[config.mk]
export PLATFORM = asap7
export DESIGN_NAME = bcd_stopwatch_mux
export DESIGN_NICKNAME = d
export VERILOG_FILES = /design/src/rtl/bcd_stopwatch_mux.sv
export SDC_FILE = /design/constraint.sdc
export NUM_CORES = 1
export LEC_CHECK = 0
export BUFFER_PORTS_ARGS = -buffer_cell BUFx2_ASAP7_75t_R
export CELL_PAD_IN_SITES_DETAIL_PLACEMENT = 2
export CELL_PAD_IN_SITES_GLOBAL_PLACEMENT = 2
export CORE_UTILIZATION = 37
export CORNER = TC
export CTS_CLUSTER_SIZE = 40
export DETAILED_ROUTE_END_ITERATION = 16
export PLACE_DENSITY = 0.78
export SYNTH_ARGS = -nofsm -noshare
export SYNTH_HDL_FRONTEND = slang
export SYNTH_SLANG_ARGS = --single-unit
export TNS_END_PERCENT = 5
[constraint.sdc]
# times in ps, capacitances in fF
create_clock -name clk -period 350 [get_ports clk]
set_clock_uncertainty 20 [all_clocks]
set_input_delay 70 -clock clk [delete_from_list [all_inputs] [get_ports clk]]
set_output_delay 70 -clock clk [all_outputs]
set_load 3 [all_outputs]
[src/rtl/bcd_stopwatch_mux.sv]
// bcd_stopwatch_mux: DIGITS-wide cascaded BCD stopwatch with a tick prescaler,
// start/stop/single-step control, 2-flop input synchronisers, a sticky
// overflow flag and a time-multiplexed active-low 7-segment scan driver.
// Optional lap display freeze: define BCD_STOPWATCH_LAP_EN to build the
// lap latch; without it the lap port is ignored.
module bcd_stopwatch_mux #(
   parameter int TICK_DIV = 100000,
   parameter int DIGITS   = 4,
   parameter int SCAN_DIV = 65536,
   parameter int DP_DIGIT = 3
) (
   input  logic              clk,
   input  logic              rst,
   input  logic              switch,
   input  logic              inc,
   input  logic              lap,
   output logic [7:0]        num,
   output logic [DIGITS-1:0] loc,
   output logic              running,
   output logic              overflow
);

   localparam int TW = (TICK_DIV > 1) ? $clog2(TICK_DIV) : 1;
   localparam int SW = (SCAN_DIV > 1) ? $clog2(SCAN_DIV) : 1;
   localparam int IW = $clog2(DIGITS);
   localparam logic [TW-1:0] TICK_LAST = TW'(TICK_DIV - 1);
   localparam logic [SW-1:0] SCAN_LAST = SW'(SCAN_DIV - 1);
   localparam logic [IW-1:0] IDX_LAST  = IW'(DIGITS - 1);

   typedef enum logic [1:0] {
      ST_STOP = 2'd0,
      ST_RUN  = 2'd1,
      ST_STEP = 2'd2,
      ST_HOLD = 2'd3
   } state_t;

   // Active-low abcdefg pattern for one BCD digit; blank on an illegal code.
   function automatic logic [6:0] seg_decode(input logic [3:0] d);
      logic [6:0] s;
      case (d)
         4'd0:    s = 7'b0000001;
         4'd1:    s = 7'b1001111;
         4'd2:    s = 7'b0010010;
         4'd3:    s = 7'b0000110;
         4'd4:    s = 7'b1001100;
         4'd5:    s = 7'b0100100;
         4'd6:    s = 7'b0100000;
         4'd7:    s = 7'b0001111;
         4'd8:    s = 7'b0000000;
         4'd9:    s = 7'b0000100;
         default: s = 7'b1111111;
      endcase
      return s;
   endfunction

   logic                   sw_meta_q, sw_meta_d, sw_sync_q, sw_sync_d;
   logic                   inc_meta_q, inc_meta_d, inc_sync_q, inc_sync_d;
   logic                   inc_prev_q, inc_prev_d;
   logic [TW-1:0]          tick_cnt_q, tick_cnt_d;
   state_t                 state_q, state_d;
   logic                   running_q, running_d;
   logic [DIGITS-1:0][3:0] digits_q, digits_d;
   logic                   overflow_q, overflow_d;
   logic [SW-1:0]          scan_cnt_q, scan_cnt_d;
   logic [IW-1:0]          scan_idx_q, scan_idx_d;
   logic [7:0]             num_q, num_d;
   logic [DIGITS-1:0]      loc_q, loc_d;

   logic                   inc_rise_s;
   logic                   tick_s;
   logic                   count_en_s;
   logic [DIGITS-1:0][3:0] show_digits_s;
   logic [3:0]             disp_digit_s;
   logic                   dp_s;

   // Two-flop synchronisers for the asynchronous switch and inc inputs.
   always_comb begin
      sw_meta_d  = switch;
      sw_sync_d  = sw_meta_q;
      inc_meta_d = inc;
      inc_sync_d = inc_meta_q;
      inc_prev_d = inc_sync_q;
      inc_rise_s = inc_sync_q & ~inc_prev_q;
   end

   // Free-running tick prescaler; tick is the last count of each period.
   always_comb begin
      tick_s = (tick_cnt_q >= TICK_LAST);
      if (tick_s) begin
         tick_cnt_d = '0;
      end else begin
         tick_cnt_d = tick_cnt_q + TW'(1);
      end
   end

   // Control FSM: next state and the single count enable for the digit chain.
   always_comb begin
      state_d    = state_q;
      count_en_s = 1'b0;
      case (state_q)
         ST_STOP: begin
            if (sw_sync_q) begin
               state_d = ST_RUN;
            end else if (inc_rise_s) begin
               state_d = ST_STEP;
            end else begin
               state_d = ST_STOP;
            end
         end
         ST_RUN: begin
            count_en_s = tick_s;
            if (!sw_sync_q) begin
               state_d = ST_STOP;
            end else begin
               state_d = ST_RUN;
            end
         end
         ST_STEP: begin
            // One forced increment; ticks are never looked at outside RUN.
            count_en_s = 1'b1;
            state_d    = ST_HOLD;
         end
         ST_HOLD: begin
            // Wait for the button to be released before accepting switch again.
            if (!inc_sync_q) begin
               state_d = ST_STOP;
            end else begin
               state_d = ST_HOLD;
            end
         end
         default: begin
            state_d = ST_STOP;
         end
      endcase
      running_d = (state_d == ST_RUN);
   end

   // Cascaded BCD increment; a carry out of the top digit marks the wrap.
   always_comb begin : p_count
      logic carry_s;
      digits_d = digits_q;
      carry_s  = count_en_s;
      for (int k = 0; k < DIGITS; k++) begin
         if (carry_s) begin
            if (digits_q[k] >= 4'd9) begin
               digits_d[k] = 4'd0;
            end else begin
               digits_d[k] = digits_q[k] + 4'd1;
               carry_s     = 1'b0;
            end
         end else begin
            digits_d[k] = digits_q[k];
         end
      end
      if (carry_s) begin
         overflow_d = 1'b1;
      end else begin
         overflow_d = overflow_q;
      end
   end

   // Scan prescaler and digit index rotation.
   always_comb begin
      scan_cnt_d = scan_cnt_q + SW'(1);
      scan_idx_d = scan_idx_q;
      if (scan_cnt_q >= SCAN_LAST) begin
         scan_cnt_d = '0;
         if (scan_idx_q >= IDX_LAST) begin
            scan_idx_d = '0;
         end else begin
            scan_idx_d = scan_idx_q + IW'(1);
         end
      end else begin
         scan_idx_d = scan_idx_q;
      end
   end

`ifdef BCD_STOPWATCH_LAP_EN
   logic                   lap_meta_q, lap_meta_d, lap_sync_q, lap_sync_d;
   logic                   lap_prev_q, lap_prev_d;
   logic [DIGITS-1:0][3:0] lap_latch_q, lap_latch_d;
   logic                   lap_rise_s;

   // Lap synchroniser, capture on the synced rising edge, and display source.
   always_comb begin
      lap_meta_d  = lap;
      lap_sync_d  = lap_meta_q;
      lap_prev_d  = lap_sync_q;
      lap_rise_s  = lap_sync_q & ~lap_prev_q;
      lap_latch_d = lap_latch_q;
      if (lap_rise_s) begin
         lap_latch_d = digits_q;
      end else begin
         lap_latch_d = lap_latch_q;
      end
      // On the capture cycle the live digits are exactly what is being latched.
      if (lap_sync_q && !lap_rise_s) begin
         show_digits_s = lap_latch_q;
      end else begin
         show_digits_s = digits_q;
      end
   end

   // Lap state registers.
   always_ff @(posedge clk) begin
      if (rst) begin
         lap_meta_q  <= 1'b0;
         lap_sync_q  <= 1'b0;
         lap_prev_q  <= 1'b0;
         lap_latch_q <= '0;
      end else begin
         lap_meta_q  <= lap_meta_d;
         lap_sync_q  <= lap_sync_d;
         lap_prev_q  <= lap_prev_d;
         lap_latch_q <= lap_latch_d;
      end
   end
`else
   logic unused_lap_s;

   // Without the lap feature the display always follows the live count.
   always_comb begin
      unused_lap_s  = lap;
      show_digits_s = digits_q;
   end
`endif

   // Segment and digit-enable patterns for the currently selected position.
   always_comb begin
      disp_digit_s = show_digits_s[scan_idx_q];
      if (int'(scan_idx_q) == DP_DIGIT) begin
         dp_s = 1'b0;
      end else begin
         dp_s = 1'b1;
      end
      num_d = {seg_decode(disp_digit_s), dp_s};
      loc_d = ~(DIGITS'(1) << scan_idx_q);
   end

   // All core state registers with synchronous reset.
   always_ff @(posedge clk) begin
      if (rst) begin
         sw_meta_q  <= 1'b0;
         sw_sync_q  <= 1'b0;
         inc_meta_q <= 1'b0;
         inc_sync_q <= 1'b0;
         inc_prev_q <= 1'b0;
         tick_cnt_q <= '0;
         state_q    <= ST_STOP;
         running_q  <= 1'b0;
         digits_q   <= '0;
         overflow_q <= 1'b0;
         scan_cnt_q <= '0;
         scan_idx_q <= '0;
         num_q      <= 8'hFF;
         loc_q      <= {DIGITS{1'b1}};
      end else begin
         sw_meta_q  <= sw_meta_d;
         sw_sync_q  <= sw_sync_d;
         inc_meta_q <= inc_meta_d;
         inc_sync_q <= inc_sync_d;
         inc_prev_q <= inc_prev_d;
         tick_cnt_q <= tick_cnt_d;
         state_q    <= state_d;
         running_q  <= running_d;
         digits_q   <= digits_d;
         overflow_q <= overflow_d;
         scan_cnt_q <= scan_cnt_d;
         scan_idx_q <= scan_idx_d;
         num_q      <= num_d;
         loc_q      <= loc_d;
      end
   end

   assign num      = num_q;
   assign loc      = loc_q;
   assign running  = running_q;
   assign overflow = overflow_q;

endmodule

# [Word-level counts from Yosys, hierarchy flattened]
# Memory sizes are Yosys's and may differ from the RTL's. A register that Yosys moved wholly into a read port is not among the register bits.
# Cells that the tools add are included.
[word_totals] in_bits=5 out_inout_bits=14 memories=1 rom_bits=112 register_bits=72
[classes] shifts=1 mux=22 magnitude_cmp=8 n_reduce_logical=3 bitwise_logic=3 add_sub_neg=7 eq_ne=5
[mem_list] name="(no name shown)" depth=16 word_bits=7 read_ports=1 rd_clocked_by_memory_dff=1 write_ports=0 line_no="40" rtl="case (d)"
[op_table] op="2-to-1 mux 4 bit" count=5
[op_table] op="adder 17 x 1 -> 17 bit, second input constant" count=1
[op_table] op="greater-or-equal comparator 17 bit, second input constant" count=1
[op_table] op="adder 16 x 1 -> 16 bit, second input constant" count=1
[op_table] op="adder 4 x 1 -> 4 bit, second input constant" count=4
[op_table] op="greater-or-equal comparator 16 bit, second input constant" count=1
[op_table] op="greater-or-equal comparator 4 bit, second input constant" count=4
[op_table] op="2-to-1 mux 1 bit" count=10
[op_table] op="binary-select mux 4 bit (select 2 bit)" count=1
[op_table] op="2-to-1 mux 2 bit" count=4
[op_table] op="case mux 2 bit (4 select lines)" count=1
[op_table] op="equality test 2 x 1 -> 1 bit, second input constant" count=3
[op_table] op="equality test 2 bit, second input constant" count=2
[op_table] op="inverter 4 bit" count=1
[op_table] op="OR reduction 2 bit" count=2
[op_table] op="<< shifter 1 x 2 -> 4 bit, first input constant" count=1
[op_table] op="less-than comparator 2 x 3 -> 1 bit, second input constant" count=1
[op_table] op="adder 2 x 1 -> 2 bit, second input constant" count=1
[op_table] op="greater-or-equal comparator 2 bit, second input constant" count=1
[op_table] op="logical NOT 2 bit" count=1
[op_table] op="case mux 1 bit (2 select lines)" count=1
[op_table] op="AND 1 bit" count=1
[op_table] op="inverter 1 bit" count=1

# [Logic depth before layout (Yosys ltp)]
[depth] depth_word=6 depth_mapped=8

# [Least setup slack after synthesis]
# OpenSTA, ideal clock, no wires.
[synth_timing] kind="register to register" startpoint="register tick_cnt_q[4]" endpoint="register digits_q[8] (netlist bit)" t_arrival_ps=301.4 path_buffers=2 path_stages_with_launch=8 path_slack_ps=7.1 period_less_slack_ps=342.9 cell_sequence="DFFHQNx1 > OR5x1 > OR3x1 > OA211x2 > BUFx6f > BUFx12f > OR5x1 > NAND3x1"
[synth_between] elab_chain_cells=4
[synth_lines] item="start, declared" line_no="59" rtl="logic [TW-1:0] tick_cnt_q, tick_cnt_d;"
[synth_lines] item="start signal, assigned" line_no="263" rtl="tick_cnt_q <= tick_cnt_d;"
[synth_lines] item="greater-or-equal comparator 17 bit" line_no="88" rtl="tick_s = (tick_cnt_q >= TICK_LAST);"
[synth_lines] item="case mux 1 bit (2 select lines)" line_no="100" rtl="case (state_q)"
[synth_lines] item="2-to-1 mux 1 bit (2 in a row)" line_no="144" rtl="if (carry_s) begin"
[synth_lines] item="end signal, assigned" line_no="266" rtl="digits_q <= digits_d;"
[synth_lines] item="end, declared" line_no="62" rtl="logic [DIGITS-1:0][3:0] digits_q, digits_d;"
# No other way between the ends.
# A chain may end at the register's enable or synchronous reset.

# [Final worst setup path]
[layout_timing] startpoint="register tick_cnt_q[10]" endpoint="register digits_q[15] (netlist bit)"
[layout_between] elab_chain_cells=5
[layout_lines] item="greater-or-equal comparator 17 bit" line_no="88"
[layout_lines] item="case mux 1 bit (2 select lines)" line_no="100"
[layout_lines] item="2-to-1 mux 1 bit (3 in a row)" line_no="144"
# No other way between the ends.

==> run metrics <==
critical path arrival 379 ps; Avg WL per Cell 1.88 µm; ys flop type DFFHQNx1; leak pwr around 57 nW; die area approximately 200 µm²; commonest non-fill, non-tap cell in the layout DFFHQNx1; overall power 0.456 mW; M2 Wirelength 430 µm; row cnt 44; status complete, no violations; CP Buf/Inv Count 1; TritonCTS Buffers 9; vias 3,595; slowest CP cell DFFHQNx1; layout cell share with drive strength beyond 1 between 30% and 40%; Psw 0.104 mW; total wire length 1.02 mm; chip height about 14 µm; total of max-cap violations 0; Final WS setup 9.74 ps; fmax approximately 2900 MHz; area of the core around 140 µm²; maximum fanout along the worst path 8; ant diodes 0; Sw Ratio between 20% and 30%; CP required ~390 ps; final std cells w/o fill 539; power per cell area around 7600 nW/µm²; Least-Margin Pin Slew 85.9 ps; IR drop worst, VDD 0.00156 V; r2r endpoint digits_q[15]; largest net degree at the start of global routing 25; Clock Root Buffer BUFx4; Slew Limit Fails 0; worst setup path startpoint tick_cnt_q[10]; I/O pins 19; DR iter-0 viols 78; drt first pass iters 3; Hold Startpoint rst; routability cong. around 0.53; highest routed layer M5; worst hold-check path type primary input to register; Reg power frac a little over half; Hold Slack 3.06 ps; Die X 14.1 µm; Fillers 876; clock group share of total power between 30% and 40%; CTS max path bufs 2; Inst Count DP 520; WHS Endpoint digits_q[9]; relative slew slack 73.2%; # H-tree levels 3; final instance area 60.2 µm²; cells after synthesis 410; Async SR Flop Fraction 0%; Worst-path clk slew 24 ps; reg2reg setup slack 10 ps; CTS tree built; Logic pwr share 7.0%; Port-buffer cells 17; Via density 6.67; Seq cells post-synth 71; CP Cell Sequence OR4x1, OA33x2, OA211x2, BUFx3, OR3x1, AO33x2; Setup TNS Final 0 ps; commonest non-fill, non-tap cells in the layout DFFHQNx1, INVx1, AND3x1, NAND2x1, BUFx3; clock latency on the worst-skew pair 64 ps; synth unique cells 38; Sinks on Clock Net 71; slowest stage delay, CP 60 ps; Final Setup Violations 0; Synth Net Count 415; RR Startpoint tick_cnt_q[10]; Initial Util 37.8%; DR DRC count 0; Finished Core Util 42.3%; type of origin of the critical path register; Final ANT Viol Nets 0; Placed Area 58.1 µm²; M3 WL post-DR ~530 µm; pre-CTS setup slack 13.2 ps; hold path cells 2; M4 wire len 32 µm; Synth Area per Inst 0.131 µm²; final hold viol count 0; Crit. End Element register; grt total ovfl 0; Post-Syn Area approximately 54 µm²; kind of critical path register to register; period utilization 97.2%; Int Pwr ~0.35 mW; HPWL after detailed placement between 700 and 800 µm; final period demand of the worst path around 340 ps; family with the most delay on the worst path compound AO/OA/AOI/OAI gates; warnings from Yosys 2; worst r2r path cells 6; Layout area overhead 12.0%; RSZ-0062 raised after global routing false; global-route wire length before repair 1.70 mm; overall global routing resource usage 6.67%; register area share after synthesis 38.5%; vias in the first global route around 3,700; Layout Nets 451
==> cell usage after synthesis, types with 5 or more instances <==
cell	n	share of area, %
DFFHQNx1	71	39
INVx1	37	3.0
AND3x1	34	5.5
NAND2x1	33	5.4
OR3x1	27	4.4
AND2x2	25	4.1
NOR2x1	22	3.6
BUFx2	20	2.7
OR4x1	16	3.0
OR2x2	14	2.3
OAI21x1	13	2.8
AO21x1	12	2.0
OR5x1	11	2.4
OA21x2	8	1.5
AND3x2	6	1.1
AO211x2	6	2.6
AO32x1	6	1.3
AND4x1	5	0.95
XOR2x2	5	1.5
==> worst max-delay path by stage <==
stage	cells past startpoint	endpoint
after floorplan	7	digits_q[8]
after global placement	6	digits_q[15]
after detailed placement	6	digits_q[15]
after CTS	6	digits_q[15]
after global routing	6	digits_q[15]
final	6	digits_q[15]
==> routing by layer <==
layer / global-route usage (%) / up-vias
M1: - / 1524
M2: 14.1 / 1979
M3: 13.9 / 71
M4: 1.66 / 21
M5: 2.70 / 0
M6: 0 / 0
M7: 0 / -
==> power groups by stage <==
stage | clock (mW) | sequential, mW | combinational, mW
2_1_floorplan | 0 | 0.257 | 0.0254
3_3_place_gp | 0 | 0.257 | 0.0315
3_5_place_dp | 0 | 0.257 | 0.0321
4_1_cts | 0.182 | 0.247 | 0.0323
5_1_grt | 0.191 | 0.247 | 0.0339
6_report | 0.177 | 0.247 | 0.0320
==> flip-flops by register name, indices dropped and copies added, names as in the netlist, 2 cells and up <==
register / flops
num: 8
digits_q: 16
scan_idx_q: 2
loc: 3
state_q: 2
scan_cnt_q: 16
tick_cnt_q: 17
==> cells by family after synthesis <==
logic type | count (synthesis) | share of synthesized area (%)
flops | 71 | 38.5
compound gates | 73 | 18.4
simple gates | 200 | 34.7
xor+xnor | 6 | 1.79
buf+inv | 60 | 6.64
==> final cells by class <==
| cell class | count | area (µm²) | area share [%] |
|---|---|---|---|
| clock buffer | 15 | 1.79 | 2.98 |
| clock inverter | 1 | 0.0729 | 0.121 |
| inverter | 37 | 1.62 | 2.69 |
| multi-input combinational | 279 | 29.5 | 49.0 |
| sequential | 71 | 20.7 | 34.4 |
| tap | 88 | 2.57 | 4.26 |
| timing repair buffer | 48 | 3.98 | 6.61 |
==> worst reg2reg max path, stage by stage (launching register included) <==
cell	delay, ps
DFFHQNx1	60
OR4x1	51
OA33x2	46
OA211x2	53
BUFx3	34
OR3x1	30
AO33x2	42
==> what timing repair did <==
item	CTS	global route
endpoints found under the setup margin	0	1
hold buffers	1	1
gates resized for setup	0	0
setup buffers	0	1
hold endpoints to repair	1	1
(Power assumes the default switching activity.)
